## src/rtl/instr_fetch_unit.sv

```systemverilog
// Instruction fetch unit: owns the PC, issues req/ack reads to instruction memory
// and delivers each fetched word to the IR with a one-cycle IRWrite strobe.
module instr_fetch_unit #(
  parameter int unsigned ADDR_W   = 32,
  parameter int unsigned DATA_W   = 32,
  parameter logic [ADDR_W-1:0] RESET_PC = '0,
  parameter int unsigned TIMEOUT  = 16
) (
  input  logic              i_clk,
  input  logic              i_rst,
  input  logic              i_Fetch,
  input  logic              i_PCWrite,
  input  logic [ADDR_W-1:0] i_PCNext,
  input  logic              i_MemAck,
  input  logic [DATA_W-1:0] i_MemData,
  output logic              o_MemReq,
  output logic [ADDR_W-1:0] o_MemAddr,
  output logic [DATA_W-1:0] o_Instr,
  output logic              o_IRWrite,
  output logic [ADDR_W-1:0] o_PC,
  output logic              o_Busy,
  output logic              o_Fault
);

  localparam int unsigned CW = $clog2(TIMEOUT + 1);
  localparam logic [CW-1:0] CNT_LAST = CW'(TIMEOUT - 1);

  typedef enum logic [1:0] {
    IDLE,
    REQ,
    FAULT
  } state_t;

  state_t            state, state_n;
  logic [ADDR_W-1:0] pc, pc_n;
  logic [ADDR_W-1:0] addr, addr_n;
  logic [ADDR_W-1:0] pend, pend_n;
  logic              pend_v, pend_v_n;
  logic [DATA_W-1:0] instr, instr_n;
  logic              irw, irw_n;
  logic [CW-1:0]     cnt, cnt_n;
  logic [ADDR_W-1:0] tgt;
  logic [ADDR_W-1:0] redir;
  logic              redir_v;

  always_ff @(posedge i_clk or posedge i_rst) begin
    if (i_rst) begin
      state  <= IDLE;
      pc     <= RESET_PC;
      addr   <= '0;
      pend   <= '0;
      pend_v <= 1'b0;
      instr  <= '0;
      irw    <= 1'b0;
      cnt    <= '0;
    end else begin
      state  <= state_n;
      pc     <= pc_n;
      addr   <= addr_n;
      pend   <= pend_n;
      pend_v <= pend_v_n;
      instr  <= instr_n;
      irw    <= irw_n;
      cnt    <= cnt_n;
    end
  end

  always_comb begin
    state_n  = state;
    pc_n     = pc;
    addr_n   = addr;
    pend_n   = pend;
    pend_v_n = pend_v;
    instr_n  = instr;
    irw_n    = 1'b0;
    cnt_n    = cnt;
    tgt      = i_PCWrite ? i_PCNext : pc;
    // a redirect arriving on the completing edge is the latest write
    redir_v  = pend_v | i_PCWrite;
    redir    = i_PCWrite ? i_PCNext : pend;
    unique case (state)
      IDLE: begin
        pc_n = tgt;
        if (i_Fetch) begin
          if (tgt[1:0] == 2'b00) begin
            state_n  = REQ;
            addr_n   = tgt;
            cnt_n    = '0;
            pend_v_n = 1'b0;
          end else begin
            state_n = FAULT;
          end
        end
      end
      REQ: begin
        if (i_PCWrite) begin
          pend_n   = i_PCNext;
          pend_v_n = 1'b1;
        end
        if (i_MemAck) begin
          instr_n  = i_MemData;
          irw_n    = 1'b1;
          state_n  = IDLE;
          pc_n     = redir_v ? redir : pc + ADDR_W'(4);
          pend_v_n = 1'b0;
        end else if (cnt == CNT_LAST) begin
          state_n  = FAULT;
          pend_v_n = 1'b0;
          if (redir_v) pc_n = redir;
        end else begin
          cnt_n = cnt + 1'b1;
        end
      end
      FAULT: begin
        if (i_PCWrite) begin
          pc_n    = i_PCNext;
          state_n = IDLE;
        end
      end
      default: state_n = IDLE;
    endcase
  end

  assign o_MemReq  = (state == REQ);
  assign o_Busy    = (state == REQ);
  assign o_Fault   = (state == FAULT);
  assign o_MemAddr = addr;
  assign o_Instr   = instr;
  assign o_IRWrite = irw;
  assign o_PC      = pc;

endmodule

```

## config.mk

```make
export PLATFORM = asap7
export DESIGN_NAME = instr_fetch_unit
export DESIGN_NICKNAME = d
export VERILOG_FILES = /design/src/rtl/instr_fetch_unit.sv
export SDC_FILE = /design/constraint.sdc
export NUM_CORES = 1
export LEC_CHECK = 0
export BUFFER_PORTS_ARGS = -buffer_cell BUFx4_ASAP7_75t_R
export CAP_MARGIN = 20
export CELL_PAD_IN_SITES_DETAIL_PLACEMENT = 0
export CELL_PAD_IN_SITES_GLOBAL_PLACEMENT = 1
export CORE_ASPECT_RATIO = 1.5
export CORE_MARGIN = 1
export CORE_UTILIZATION = 35
export CORNER = BC
export DETAILED_ROUTE_END_ITERATION = 8
export HOLD_SLACK_MARGIN = 15.0
export PLACE_DENSITY = 0.7
export SKIP_CTS_REPAIR_TIMING = 1
export SYNTH_ARGS = -nofsm -noshare
export SYNTH_HDL_FRONTEND = slang
export SYNTH_SLANG_ARGS = --single-unit
```

## constraint.sdc

```tcl
# times in ps, capacitances in fF
create_clock -name i_clk -period 313 [get_ports i_clk]
set_input_delay 62.6 -clock i_clk [delete_from_list [all_inputs] [get_ports i_clk]]
set_output_delay 62.6 -clock i_clk [all_outputs]
set_load 5 [all_outputs]
```

## asap7_excerpts/config.mk

```make
# Some lines of asap7/config.mk
# A value set with ?= is a default, which the design's own settings replace.
export DONT_USE_CELLS          = *x1p*_ASAP7* *xp*_ASAP7*
export DONT_USE_CELLS          += SDF* ICG*
export IO_PLACER_H             ?= M4
export IO_PLACER_V             ?= M5
export PLACE_DENSITY ?= 0.60
export MIN_ROUTING_LAYER       ?= M2
export MIN_CLK_ROUTING_LAYER   ?= M4
export MAX_ROUTING_LAYER       ?= M7
```

## asap7_excerpts/tech.lef

```lef
# Some lines of asap7/lef/asap7_tech_1x_201209.lef
LAYER M2
  TYPE ROUTING ;
  DIRECTION HORIZONTAL ;
  WIDTH 0.018 ;
  PITCH 0.045 0.036 ;
END M2
LAYER M3
  TYPE ROUTING ;
  DIRECTION VERTICAL ;
  PITCH 0.036 ;
  WIDTH 0.018 ;
END M3
LAYER M4
  TYPE ROUTING ;
  DIRECTION HORIZONTAL ;
  PITCH 0.048 ;
  WIDTH 0.024 ;
END M4
LAYER M5
  TYPE ROUTING ;
  DIRECTION VERTICAL ;
  PITCH 0.048 ;
  WIDTH 0.024 ;
END M5
LAYER M6
  TYPE ROUTING ;
  DIRECTION HORIZONTAL ;
  PITCH 0.064 ;
  WIDTH 0.032 ;
END M6
LAYER M7
  TYPE ROUTING ;
  DIRECTION VERTICAL ;
  PITCH 0.064 ;
  WIDTH 0.032 ;
  TYPE ROUTING ;
  DIRECTION VERTICAL ;
END M7
# Some lines of asap7/lef/asap7sc7p5t_28_R_1x_220121a.lef
SITE asap7sc7p5t
  CLASS CORE ;
  SIZE 0.054 BY 0.270 ;
END asap7sc7p5t
```

## asap7_excerpts/setRC.tcl

```tcl
# Some lines of asap7/setRC.tcl
# Resistance in kohm and capacitance in fF, per um of wire. Final timing uses extracted values instead.
set_layer_rc -layer M2 -resistance 4.62311E-02 -capacitance 1.84542E-01
set_layer_rc -layer M3 -resistance 3.63251E-02 -capacitance 1.53955E-01
set_layer_rc -layer M4 -resistance 2.03083E-02 -capacitance 1.89434E-01
set_layer_rc -layer M5 -resistance 1.93005E-02 -capacitance 1.71593E-01
set_layer_rc -layer M6 -resistance 1.18619E-02 -capacitance 1.76146E-01
set_layer_rc -layer M7 -resistance 1.25311E-02 -capacitance 1.47030E-01
set_wire_rc -signal -resistance 3.23151E-02 -capacitance 1.73323E-01
set_wire_rc -clock -resistance 5.13971E-02 -capacitance 1.44549E-01
```

## asap7_excerpts/cells.lib

```liberty
/* Parts of the Liberty data used for synthesis and timing (excerpt, values as in the source). It
   holds, for a selection of cell families, the type with the most total area after synthesis of run
   1. It also covers part of the worst setup path after synthesis of run 1. Delay tables are given
   for some arcs of that path. The other tables are samples, cut to their first index points. Units
   and nominal conditions, the same in each file, are given once. Everything else is left out. */
/* asap7/lib/NLDM/asap7sc7p5t_AO_RVT_FF_nldm_211120.lib.gz */
library (asap7sc7p5t_AO_RVT_FF_nldm_211120) {
  delay_model : table_lookup;
  capacitive_load_unit (1,ff);
  leakage_power_unit : "1pW";
  time_unit : "1ps";
  voltage_unit : "1V";
  nom_temperature : 0;
  nom_voltage : 0.77;
  operating_conditions (PVT_0P77V_0C) {
    process : 1;
    temperature : 0;
    voltage : 0.77;
  }
  cell (AO21x1_ASAP7_75t_R) {
    area : 0.08748;
    leakage_power () {
      value : 82.0151;
    }
    pin (Y) {
      direction : output;
      function : "(A1 * A2) + (B)";
      max_capacitance : 46.08;
    }
    pin (A1) {
      direction : input;
      capacitance : 0.620008;
      rise_capacitance : 0.620008;
      fall_capacitance : 0.611597;
    }
    pin (A2) {
      direction : input;
      capacitance : 0.634173;
      rise_capacitance : 0.634173;
      fall_capacitance : 0.634001;
    }
    pin (B) {
      direction : input;
      capacitance : 0.634463;
      rise_capacitance : 0.626818;
      fall_capacitance : 0.634463;
    }
  }
}
/* asap7/lib/NLDM/asap7sc7p5t_INVBUF_RVT_FF_nldm_220122.lib.gz */
library (asap7sc7p5t_INVBUF_RVT_FF_nldm_211120) {
  lu_table_template (delay_template_7x7_x1) {
    variable_1 : input_net_transition;
    variable_2 : total_output_net_capacitance;
  }
  cell (BUFx2_ASAP7_75t_R) {
    area : 0.0729;
    pin (Y) {
      direction : output;
      function : "A";
      max_capacitance : 92.16;
      timing () {
        related_pin : "A";
        timing_sense : positive_unate;
        timing_type : combinational;
        cell_fall (delay_template_7x7_x1) {
          index_1 ("5, 10, 20, 40, 80, 160, 320");
          index_2 ("1.44, 2.88, 5.76, 11.52, 23.04, 46.08, 92.16");
          values ( \
            "13.3951, 15.6055, 19.421, 26.363, 39.8217, 66.6058, 120.096", \
            "15.033, 17.2451, 21.0313, 27.9712, 41.4448, 68.2199, 121.71", \
            "18.1586, 20.3794, 24.1683, 31.066, 44.5322, 71.325, 124.821", \
            "22.9131, 25.2633, 29.1814, 36.1697, 49.6531, 76.4239, 129.922", \
            "29.5341, 32.0679, 36.0939, 43.2757, 56.7233, 83.4518, 136.725", \
            "38.7051, 41.5085, 45.8997, 53.2235, 66.7106, 93.3994, 146.873", \
            "51.8613, 55.0698, 59.9474, 67.7138, 81.4166, 108.192, 161.789" \
          );
        }
      }
    }
    pin (A) {
      direction : input;
      capacitance : 0.577042;
      rise_capacitance : 0.577042;
      fall_capacitance : 0.576706;
    }
  }
  cell (INVx1_ASAP7_75t_R) {
    area : 0.04374;
    pin (Y) {
      direction : output;
      function : "!A";
      max_capacitance : 46.08;
      timing () {
        related_pin : "A";
        timing_sense : negative_unate;
        timing_type : combinational;
        cell_fall (delay_template_7x7_x1) {
          index_1 ("5, 10, 20, 40, 80, 160, 320");
          index_2 ("0.72, 1.44, 2.88, 5.76, 11.52, 23.04, 46.08");
          values ( \
            "4.69356, 6.37879, 9.72935, 16.3992, 29.7051, 56.2699, 109.458", \
            "5.91043, 7.93671, 11.3697, 17.9746, 31.2557, 57.8164, 110.967", \
            "7.4414, 10.1602, 14.3589, 21.2492, 34.4354, 61.0358, 114.182", \
            "9.35102, 13.0167, 18.6943, 27.2499, 40.9069, 67.4718, 120.526", \
            "11.6061, 16.525, 24.021, 35.6269, 53.035, 80.1167, 133.667", \
            "14.0438, 20.6049, 30.6629, 45.8437, 69.4384, 104.651, 159.314", \
            "15.9662, 24.7547, 38.2493, 58.9832, 90.5531, 137.12, 207.424" \
          );
        }
      }
    }
    pin (A) {
      direction : input;
      capacitance : 0.683716;
      rise_capacitance : 0.683678;
      fall_capacitance : 0.683716;
    }
  }
}
/* asap7/lib/NLDM/asap7sc7p5t_OA_RVT_FF_nldm_211120.lib.gz */
library (asap7sc7p5t_OA_RVT_FF_nldm_211120) {
  cell (OA21x2_ASAP7_75t_R) {
    area : 0.10206;
    leakage_power () {
      value : 118.393;
    }
    pin (Y) {
      direction : output;
      function : "(A1 * B) + (A2 * B)";
      max_capacitance : 92.16;
    }
    pin (A1) {
      direction : input;
      capacitance : 0.618357;
      rise_capacitance : 0.61012;
      fall_capacitance : 0.618357;
    }
    pin (A2) {
      direction : input;
      capacitance : 0.64849;
      rise_capacitance : 0.64849;
      fall_capacitance : 0.648421;
    }
    pin (B) {
      direction : input;
      capacitance : 0.636321;
      rise_capacitance : 0.636321;
      fall_capacitance : 0.629252;
    }
  }
}
/* asap7/lib/NLDM/asap7sc7p5t_SIMPLE_RVT_FF_nldm_211120.lib.gz */
library (asap7sc7p5t_SIMPLE_RVT_FF_nldm_250407) {
  cell (NAND2x1_ASAP7_75t_R) {
    area : 0.08748;
    cell_leakage_power : 73.0228;
    leakage_power () {
      value : 73.0228;
    }
    pin (Y) {
      direction : output;
      function : "(!A) + (!B)";
      max_capacitance : 46.08;
    }
    pin (A) {
      direction : input;
      capacitance : 1.07898;
      rise_capacitance : 1.07898;
      fall_capacitance : 1.04531;
    }
    pin (B) {
      direction : input;
      capacitance : 1.08055;
      rise_capacitance : 1.07894;
      fall_capacitance : 1.08055;
    }
  }
}
/* asap7/lib/NLDM/asap7sc7p5t_SEQ_RVT_FF_nldm_220123.lib */
library (asap7sc7p5t_SEQ_RVT_FF_nldm_220123) {
  lu_table_template (delay_template_7x7) {
    variable_1 : input_net_transition;
    variable_2 : total_output_net_capacitance;
  }
  power_lut_template (passive_power_template_7x1) {
    variable_1 : input_transition_time;
  }
  cell (DFFASRHQNx1_ASAP7_75t_R) {
    area : 0.37908;
    leakage_power () {
      value : 190.671;
    }
    pin (QN) {
      direction : output;
      function : "IQN";
      max_capacitance : 46.08;
      timing () {
        related_pin : "CLK";
        timing_sense : non_unate;
        timing_type : rising_edge;
        cell_rise (delay_template_7x7) {
          index_1 ("5, 10, 20, 40, 80, 160, 320");
          index_2 ("0.72, 1.44, 2.88, 5.76, 11.52, 23.04, 46.08");
          values ( \
            "36.9439, 40.4758, 46.3054, 55.9834, 72.4464, 103.23, 163.707", \
            "38.459, 42.001, 47.8334, 57.5094, 74.0094, 104.727, 165.441", \
            "41.1668, 44.7092, 50.5411, 60.2201, 76.7139, 107.432, 168.159", \
            "45.1073, 48.6359, 54.4694, 64.1477, 80.6348, 111.372, 172.001", \
            "50.24, 53.786, 59.6159, 69.2883, 85.7843, 116.456, 177.253", \
            "56.9003, 60.432, 66.263, 75.9417, 92.3965, 123.158, 183.723", \
            "64.9872, 68.507, 74.3301, 83.9773, 100.474, 131.281, 191.669" \
          );
        }
      }
    }
    pin (CLK) {
      direction : input;
      capacitance : 0.503152;
      rise_capacitance : 0.503152;
      fall_capacitance : 0.502958;
      internal_power () {
        when : "(!D * !RESETN * !SETN * !QN)";
        rise_power (passive_power_template_7x1) {
          index_1 ("5, 10");
          values ( \
            "0.3345, 0.32966" \
          );
        }
      }
    }
    pin (D) {
      direction : input;
      capacitance : 0.623429;
      rise_capacitance : 0.623429;
      fall_capacitance : 0.620511;
    }
    pin (RESETN) {
      direction : input;
      capacitance : 0.802909;
      rise_capacitance : 0.802909;
      fall_capacitance : 0.800303;
    }
    pin (SETN) {
      direction : input;
      capacitance : 1.16446;
      rise_capacitance : 1.16211;
      fall_capacitance : 1.16446;
    }
    ff (IQN,IQNN) {
      clear : "!SETN";
      clocked_on : "CLK";
      next_state : "!D";
      preset : "!RESETN";
    }
  }
}
```

## Cells and area after synthesis of run 1, for the excerpt's cell types

Cells by type:

| cell | number | area (um^2) |
|---|---|---|
| DFFASRHQNx1 | 137 | 51.934 |
| OA21x2 | 102 | 10.410 |
| NAND2x1 | 77 | 6.736 |
| AO21x1 | 60 | 5.249 |
| INVx1 | 118 | 5.161 |
| BUFx2 | 50 | 3.645 |
| types not in the excerpt (32) | 308 | 33.869 |
| total | 852 | 117.004 |

## Slew, load and delay along the worst setup path after synthesis of run 1

Ideal clock, no wire load.

| launch | value |
|---|---|
| path type | flip-flop to output port |
| launch clock arrival | 0.0 ps |

Arcs:

| cell | timing arc | edges | slew at the input (ps) | fanout | load capacitance (fF) | arc delay (ps) | output arrival (ps) |
|---|---|---|---|---|---|---|---|
| DFFASRHQNx1 | CLK -> QN | rise -> rise | 0.0 | 7 | 4.81 | 51.3 | 51.3 |
| INVx1 | A -> Y | rise -> fall | 38.4 | 5 | 3.46 | 20.1 | 71.3 |
| NAND2x1 | B -> Y | fall -> rise | 25.2 | 9 | 5.85 | 27.1 | 98.4 |
| INVx1 | A -> Y | rise -> fall | 40.6 | 7 | 3.75 | 21.4 | 119.7 |
| BUFx2 | A -> Y | fall -> fall | 26.9 | 11 | 11.87 | 33.2 | 153.0 |
| BUFx2 | A -> Y | fall -> fall | 32.3 | 1 | 5.00 | 26.2 | 179.2 |

| end of the path | value |
|---|---|
| data arrival time | 179.2 ps |
| required time | 250.4 ps |
| setup slack | 71.2 ps |

==> impl_metrics.py, run 1 <==
metrics = {
    "layout": {
        "mostFrequentLayoutCells": "BUFx4, DFFASRHQNx1, TIEHIx1, INVx1, OA21x2",
        "finalNonFillerCells": 1318,
        "utilization": 0.456,
        "n_antenna_cell": 0,
        "area_of_the_multi_input_gates_um2": 55.2,
        "nNetsFinal": 1210,
        "sequential_cell_area_um2": 51.9,
        "areaGrowthSynthToFinish_pct": 28.1,
        "fill_cells": 1731,
        "mostFrequentLayoutCell": "BUFx4",
        "final_layout_size_suffix_gt1_frac": 0.375,
    },
    "pwr": {
        "power-per-cell-area_nw_per_um2": 28700,
        "power.share.switching": 0.378,
        "power_frac_clock": 0.208,
        "share_comb_of_total_power": 0.467,
        "p_leak_nw": 79.4,
        "switch_pwr_mw": 1.63,
        "ir_drop_uv": 8830,
        "cellInternalPower_mw": 2.68,
        "power.sequential.fraction": 0.325,
    },
    "global_route": {
        "wire_length_of_the_first_global_routing_pass_um": 4480,
        "grt_usage": 0.0867,
        "grt.m3_usage": 0.172,
        "grt-busiest-layer": "M2",
        "largest_net_degree_at_the_start_of_global_routing": 65,
        "grt-ovfl-total": 0,
        "grt.m4_usage": 0.0263,
        "routing_usage_on_m2": 0.204,
        "number_of_global_route_vias_before_repair": 7988,
    },
    "cts": {
        "clkSinkCount": 137,
        "clock_latency_on_the_worst_skew_pair_ps": 61,
        "num_cts_buffers": 17,
        "cts_tree": "built",
        "cts_buffer_depth": 2,
        "clk_root_buffer_cell": "BUFx8",
        "clkTransAtPathRegs_ps": 10,
        "cts.htree.levels": 4,
    },
    "placement": {
        "dp_hpwl_um": 2160,
        "place.gp.congestion": 0.569,
        "numPortBuffers": 168,
        "dpl.cell_count": 1286,
    },
    "sta": {
        "setup_viol": 0,
        "timing.final.crit_share": 0.970,
        "relSlewSlack": 0.510,
        "max_clock_freq_ghz": 3.29,
        "worst_clock_skew_on_the_final_layout_ps": 5.34,
        "grt_setup_unrepaired": "no",
        "worst_pin_slew_ps": 157,
        "final_period_minus_worst_setup_slack_ps": 304,
        "final_total_negative_setup_slack_ps": 0,
        "final_hold_violation_count": 0,
        "final_max_slew_viol_count": 0,
    },
    "setup_path": {
        "cp-end-kind": "output pin",
        "cp_cell_sequence": "NAND2x1 > INVx1 > BUFx6f > BUFx4",
        "critical_path.max_fanout": 16,
        "slowest_stage": "DFFASRHQNx1",
        "cp.arrival_ps": 241,
        "regToRegSetupSlack_ps": 41,
        "cp_num_buf_inv": 3,
        "path_delay_family": "buffers and inverters",
        "worstSetupStartpointType": "flop",
        "criticalPathCategory": "flop to output pin",
        "critical_path_required_ps": 250,
        "cp_slowest_stage_delay_ps": 62,
    },
    "yosys": {
        "synth_sequential_area_ratio": 0.444,
        "postSynthRegisterBits": 137,
        "synth.avg_cell_area_um2": 0.137,
        "synth.yosys.warnings": 1,
        "syn-cell-area_um2": 117,
        "synthesis.instances": 852,
        "netlist-cell-type-count": 38,
    },
    "floorplanning": {
        "core_region_area_um2": 329,
        "starting_density": 0.356,
        "num_io_pins": 169,
        "die_area_um2": 413,
        "fp.dieH_um": 24.4,
        "floorplan.die.width_um": 16.9,
        "rows": 82,
    },
    "drt": {
        "wl_per_cell_um": 2.22,
        "drt-pass1-iter-count": 4,
        "post_detailed_route_via_to_cell_ratio": 6.79,
        "vias": 8954,
        "initialDrtViolationCount": 125,
        "drc_errors": 0,
        "route.final.wire_length_um": 2920,
        "final_antenna_net_count": 0,
    },
    "run_status": {
        "run_status": "completed",
    },
    "run": {
        "cap_violations": 0,
    },
    "min_path": {
        "min-delay-path-class": "input port to asynchronous set/reset pin",
    },
}
==> cell usage after synthesis <==
master,instances,area (um2)
DFFASRHQNx1,137,51.9
INVx1,118,5.16
OA21x2,102,10.4
NAND2x1,77,6.74
AO21x1,60,5.25
BUFx2,50,3.65
OAI21x1,41,4.78
OR2x2,38,3.32
NOR2x1,31,2.71
OR3x1,29,2.54
AND2x2,25,2.19
AOI21x1,15,1.75
OA211x2,15,1.75
AO32x1,13,1.52
OR4x1,12,1.22
AND3x1,10,0.875
AOI22x1,9,1.31
XNOR2x2,9,1.44
AO221x1,7,1.02
BUFx3,7,0.612
AND4x1,6,0.612
OR4x2,6,0.700
AO22x1,4,0.525
OR5x1,4,0.467
AO222x2,3,0.525
AOI211x1,3,0.525
NAND3x1,3,0.481
OA31x2,3,0.656
OAI22x1,3,0.437
AO31x2,2,0.467
BUFx6f,2,0.292
NOR3x1,2,0.321
AO211x2,1,0.233
AOI221x1,1,0.204
BUFx4f,1,0.117
OR2x4,1,0.117
OR3x2,1,0.102
TIEHIx1,1,0.0437
==> metrics by stage <==
stage               setup slack [ps]  total power, mW  hold slack (ps)  cell area, um2
global placement                42.6             3.43             38.6             143
floorplan                       71.2             2.86             37.6             123
detailed placement              37.9             3.43             39.3             143
finish                          9.37             4.31             22.9             150
CTS                             10.2             4.34             19.5             150
global route                   0.247             4.45             20.2             150
==> worst paths after layout <==
kind,from,end,depth (start not counted)
setup reg to reg,o_PC[2],o_PC[18],5
setup / recovery,state[1],o_MemReq,4
hold reg to reg,pend[15],pend[15],1
max in group asynchronous,i_rst,o_PC[27],3
hold / removal,i_rst,pend[15],2
min in group i_clk,i_PCNext[4],pend[4],2
==> cells by family (layout without fill, tap and decap cells) <==
logic type | after synthesis | after routing | synth area share
compound gates | 282 | 282 | 0.268
simple gates | 245 | 245 | 0.191
buf+inv | 178 | 344 | 0.0840
flops | 137 | 137 | 0.444
other cells | 1 | 137 | 0.000374
xor+xnor | 9 | 9 | 0.0123
==> flip-flops by register name (all words and copies together), names as in the netlist <==
name	cells
o_Instr	32
o_MemAddr	32
o_PC	32
pend	32
cnt	5
state	2
o_IRWrite	1
pend_v	1
==> per-layer routing <==
metal	wire [um]	vias up
M5	85	0
M4	269	83
M6	0	0
M3	1430	481
M1	-	3307
M7	0	-
M2	1140	5083
==> area by class of cell <==
type | count | area share
inverters | 118 | 0.0346
well taps | 164 | 0.0319
repair buffers | 194 | 0.132
multi-input cells | 536 | 0.368
clock buffers | 23 | 0.0415
flip-flops and latches | 137 | 0.347
clock inverters | 9 | 0.00506
tie cells | 137 | 0.0400
==> power by group through the flow <==
stage | sequential [mW] | clock (mW) | combinational [mW]
5_1_grt | 1.42 | 0.930 | 2.10
3_5_place_dp | 1.41 | 0 | 2.02
6_report | 1.40 | 0.894 | 2.01
3_3_place_gp | 1.41 | 0 | 2.02
2_1_floorplan | 1.35 | 0 | 1.51
4_1_cts | 1.40 | 0.908 | 2.03
Note: power is estimated with default switching activity, not from simulation.
==> inputs of run 2 (changes only) <==
- CORE_ASPECT_RATIO: 1.5 -> 2
- CORE_UTILIZATION: 35 -> 30
- PLACE_DENSITY: 0.7 -> 0.62
==> impl_metrics.py, run 2 (synthesis results as in run 1) <==
metrics = {
    "floorplanning": {
        "starting_density": 0.302,
        "rows": 103,
        "die_area_um2": 478,
        "num_io_pins": 169,
        "floorplan.die.width_um": 16.0,
        "fp.dieH_um": 29.9,
        "core_region_area_um2": 387,
    },
    "setup_path": {
        "regToRegSetupSlack_ps": 47,
        "critical_path.max_fanout": 10,
        "rr_endpoint": "o_PC[9]",
        "worst_setup_path_startpoint": "state[1]",
        "cp-end-kind": "output pin",
        "worstSetupStartpointType": "flop",
        "timing.rr.start": "cnt[0]",
        "crit_end": "o_Fault",
        "reg2regPathDepth": 5,
        "cp.arrival_ps": 212,
        "criticalPathCategory": "flop to output pin",
        "critical_path_required_ps": 250,
    },
    "min_path": {
        "min-delay-path-class": "input port to flop",
        "hp-start": "i_PCNext[26]",
    },
    "sta": {
        "final_hold_violation_count": 0,
        "max_clock_freq_ghz": 3.64,
        "worst_pin_slew_ps": 125,
        "worst_clock_skew_on_the_final_layout_ps": 5.38,
        "setup_viol": 0,
        "relSlewSlack": 0.608,
        "holdWs_ps": 21.3,
        "grt_setup_unrepaired": "no",
        "final_max_slew_viol_count": 0,
        "final_period_minus_worst_setup_slack_ps": 275,
        "final_total_negative_setup_slack_ps": 0,
        "timing.final.crit_share": 0.877,
    },
    "drt": {
        "final_antenna_net_count": 0,
        "drc_errors": 0,
        "initialDrtViolationCount": 114,
        "vias": 8826,
        "wl_per_cell_um": 2.30,
        "post_detailed_route_via_to_cell_ratio": 6.48,
        "drt-pass1-iter-count": 5,
        "route.final.wire_length_um": 3140,
    },
    "pwr": {
        "power_frac_clock": 0.217,
        "power.share.switching": 0.375,
        "share_comb_of_total_power": 0.465,
        "cellInternalPower_mw": 2.74,
        "ir_drop_uv": 6070,
        "power.sequential.fraction": 0.318,
        "power-per-cell-area_nw_per_um2": 28800,
        "switch_pwr_mw": 1.64,
        "p_leak_nw": 80.6,
    },
    "cts": {
        "cts.htree.levels": 4,
        "clk_root_buffer_cell": "BUFx8",
        "clkTransAtPathRegs_ps": 10,
        "cts_buffer_depth": 2,
        "clock_latency_on_the_worst_skew_pair_ps": 60,
        "cts_tree": "built",
        "clkSinkCount": 137,
        "num_cts_buffers": 17,
    },
    "layout": {
        "fill_cells": 1972,
        "final_layout_size_suffix_gt1_frac": 0.377,
        "nNetsFinal": 1214,
        "mostFrequentLayoutCells": "BUFx4, DFFASRHQNx1, TIEHIx1, INVx1, OA21x2",
        "mostFrequentLayoutCell": "BUFx4",
        "areaGrowthSynthToFinish_pct": 29.8,
        "n_antenna_cell": 0,
    },
    "placement": {
        "dp_hpwl_um": 2380,
        "place.gp.congestion": 0.563,
        "numPortBuffers": 168,
    },
    "global_route": {
        "largest_net_degree_at_the_start_of_global_routing": 60,
        "grt-ovfl-total": 0,
        "number_of_global_route_vias_before_repair": 8274,
        "grt_usage": 0.0805,
        "wire_length_of_the_first_global_routing_pass_um": 4830,
    },
    "run": {
        "cap_violations": 0,
    },
    "run_status": {
        "run_status": "completed",
    },
}
run 2: changes by cell type in the layout (fill, tap and decap cells not counted), sizes merged:
| cell | previous run | this run |
|---|---|---|
| BUF | 217 | 221 |
| INV | 127 | 126 |
run 2: metal layers:
metal / vias up / track usage / wire length, um
M3: 433 / 0.170 / 1610
M5: 0 / 0.0188 / 69
M2: 5019 / 0.176 / 1220
M4: 60 / 0.0265 / 241
M6: 0 / 0 / 0
M7: - / 0 / 0
M1: 3314 / - / -
run 2: critical path: stages (launching register included):
cell and delay (ps):
DFFASRHQNx1 62, INVx1 39, AND2x2 28, BUFx4 22
run 2: cell type report:
class	instances	area, um2	share of cell area
Clock buffer	23	6.71	0.0442
Clock inverter	8	0.656	0.00432
Inverter	118	5.19	0.0342
Multi-Input combinational cell	536	55.2	0.364
Sequential cell	137	51.9	0.342
Tap cell	206	6.01	0.0396
Tie cell	137	5.99	0.0395
Timing Repair Buffer	198	20.2	0.133
run 2: power by group through the flow:
| stage | registers [mW] | logic, mW | clock network (mW) |
|---|---|---|---|
| 2_1_floorplan | 1.35 | 1.51 | 0 |
| 3_3_place_gp | 1.41 | 2.04 | 0 |
| 3_5_place_dp | 1.41 | 2.04 | 0 |
| 4_1_cts | 1.40 | 2.05 | 0.965 |
| 5_1_grt | 1.41 | 2.12 | 0.984 |
| 6_report | 1.39 | 2.04 | 0.950 |
run 2: through the flow:
step	utilization	std cells	area [um2]	setup WS, ps	total power, mW
global placement	0.373	1331	144	42.9	3.45
CTS	0.392	1362	152	35.8	4.42
global route	0.392	1363	152	30.9	4.52
finish	0.392	1363	152	38.3	4.38
detailed placement	0.373	1331	144	40.8	3.45
floorplan	-	988	123	71.2	2.86
run 2: worst min-delay path by stage:
stage                         end  slack (ps)  cells past startpoint
detailed placement        pend[6]          39                      1
floorplan                 pend[6]          38                      1
CTS                 o_MemAddr[12]           9                      2
global route             pend[16]          19                      2
finish                   pend[26]          21                      2
global placement          pend[6]          39                      1
==> inputs of run 3 (changes only) <==
- BUFFER_PORTS_ARGS: -buffer_cell BUFx4_ASAP7_75t_R -> unset
- DONT_BUFFER_PORTS: unset -> 1
- PLACE_DENSITY: 0.62 -> 0.56
==> impl_metrics.py, run 3 (synthesis results as in run 1) <==
metrics = {
    "layout": {
        "n_antenna_cell": 0,
        "area_of_the_multi_input_gates_um2": 55.2,
        "fill_cells": 1986,
        "finalNonFillerCells": 1265,
        "areaGrowthSynthToFinish_pct": 18.9,
        "nNetsFinal": 1115,
        "sequential_cell_area_um2": 51.9,
        "final_layout_size_suffix_gt1_frac": 0.319,
        "mostFrequentLayoutCells": "DFFASRHQNx1, TIEHIx1, INVx1, OA21x2",
        "final_design_area_no_fill_um2": 139,
    },
    "sta": {
        "final_hold_violation_count": 0,
        "setup_viol": 0,
        "max_clock_freq_ghz": 3.70,
        "timing.final.crit_share": 0.863,
        "holdWs_ps": 16.2,
        "worst_clock_skew_on_the_final_layout_ps": 5.90,
        "grt_setup_unrepaired": "no",
        "final_max_slew_viol_count": 0,
        "final_period_minus_worst_setup_slack_ps": 270,
        "worst_pin_slew_ps": 168,
        "final_total_negative_setup_slack_ps": 0,
        "relSlewSlack": 0.475,
        "fin_ws_ps": 42.7,
    },
    "setup_path": {
        "slowest_stage": "DFFASRHQNx1",
        "path_delay_family": "flip-flops",
        "criticalPathCategory": "flop to output pin",
        "timing.critical_path.mode_cell": "BUFx3",
        "reg2regPathDepth": 5,
        "critical_path_required_ps": 250,
        "cp_slowest_stage_delay_ps": 60,
        "critical_path.max_fanout": 15,
        "worstSetupStartpointType": "flop",
        "rr_endpoint": "o_PC[9]",
        "cp_cell_sequence": "NAND2x1 > INVx1 > BUFx3 > BUFx3",
        "regToRegSetupSlack_ps": 46,
        "path_length_in_cells_of_the_critical_path": 4,
        "cp.arrival_ps": 208,
        "worst_setup_path_startpoint": "state[1]",
        "cp_num_buf_inv": 3,
        "timing.rr.start": "cnt[0]",
        "crit_end": "o_MemReq",
        "cp-end-kind": "output pin",
    },
    "floorplanning": {
        "floorplan.die.width_um": 16.0,
        "starting_density": 0.302,
        "rows": 103,
        "fp.dieH_um": 29.9,
        "core_region_area_um2": 387,
        "num_io_pins": 169,
        "die_area_um2": 478,
    },
    "global_route": {
        "grt.m4_usage": 0.0341,
        "largest_net_degree_at_the_start_of_global_routing": 98,
        "grt_usage": 0.0779,
        "number_of_global_route_vias_before_repair": 7491,
        "routing_usage_on_m2": 0.164,
        "grt-ovfl-total": 0,
        "grt.m3_usage": 0.159,
        "wire_length_of_the_first_global_routing_pass_um": 4570,
        "grt-busiest-layer": "M2",
    },
    "placement": {
        "numPortBuffers": 0,
        "dp_hpwl_um": 2290,
        "dpl.cell_count": 1162,
        "post_dp_cell_area_um2": 127,
        "place_ws_ps": 47.0,
        "place.gp.congestion": 0.555,
    },
    "drt": {
        "post_detailed_route_via_to_cell_ratio": 6.67,
        "drt-pass1-iter-count": 4,
        "vias": 8435,
        "detail_route.wirelength.m2_um": 1230,
        "initialDrtViolationCount": 176,
        "dr_wl_m3_um": 1570,
        "wl_m4_um": 273,
        "wl_per_cell_um": 2.49,
        "final_antenna_net_count": 0,
        "route.final.wire_length_um": 3150,
        "drc_errors": 0,
    },
    "cts": {
        "cts_buffer_depth": 2,
        "clkSinkCount": 137,
        "clkTransAtPathRegs_ps": 10,
        "num_cts_buffers": 17,
        "cts_tree": "built",
        "clock_latency_on_the_worst_skew_pair_ps": 62,
        "cts.htree.levels": 4,
        "clk_root_buffer_cell": "BUFx8",
    },
    "min_path": {
        "min-delay-path-class": "input port to flop",
    },
    "run": {
        "cap_violations": 0,
    },
    "pwr": {
        "p_leak_nw": 68.9,
        "ir_drop_uv": 6230,
        "power-per-cell-area_nw_per_um2": 28400,
    },
    "run_status": {
        "run_status": "completed",
    },
}
==> run 3: tightest hold or removal path: stages <==
cell     delay, ps
INVx1            4
AO32x1          16
AOI21x1          6
==> run 3: routing by layer <==
layer,vias to the layer above,part of all wire
M1,3117,-
M2,4867,0.39
M3,384,0.50
M4,67,0.087
M5,0,0.025
M6,0,0
M7,-,0
==> run 3: worst min-delay path by stage <==
stage	start	to	slack, ps	cells after the start
detailed placement	pend[11]	pend[11]	39	1
global placement	pend[11]	pend[11]	39	1
CTS	i_PCNext[25]	pend[25]	-0.04	1
floorplan	pend[6]	pend[6]	38	1
finish	i_PCNext[12]	o_PC[12]	16	3
global route	i_MemData[26]	o_Instr[26]	15	2
==> run 3: area by class of cell <==
type                       count  share of cell area
multi-input combinational    536               0.397
sequential                   137               0.373
timing repair buffer          99              0.0561
clock buffer                  27              0.0472
tap                          206              0.0432
tie                          137              0.0431
inverter                     118              0.0373
clock inverter                 5             0.00294
==> run 3: where the power goes <==
group	switching, mW	total [mW]	internal, mW
clock network	0.307	0.900	0.593
registers	0.266	1.39	1.12
logic	0.990	1.66	0.668
==> run 3: through the flow <==
step | util | total power, mW
CTS | 0.346 | 3.93
floorplan | - | 2.86
global route | 0.359 | 4.09
global placement | 0.328 | 3.01
detailed placement | 0.328 | 3.02
finish | 0.359 | 3.95
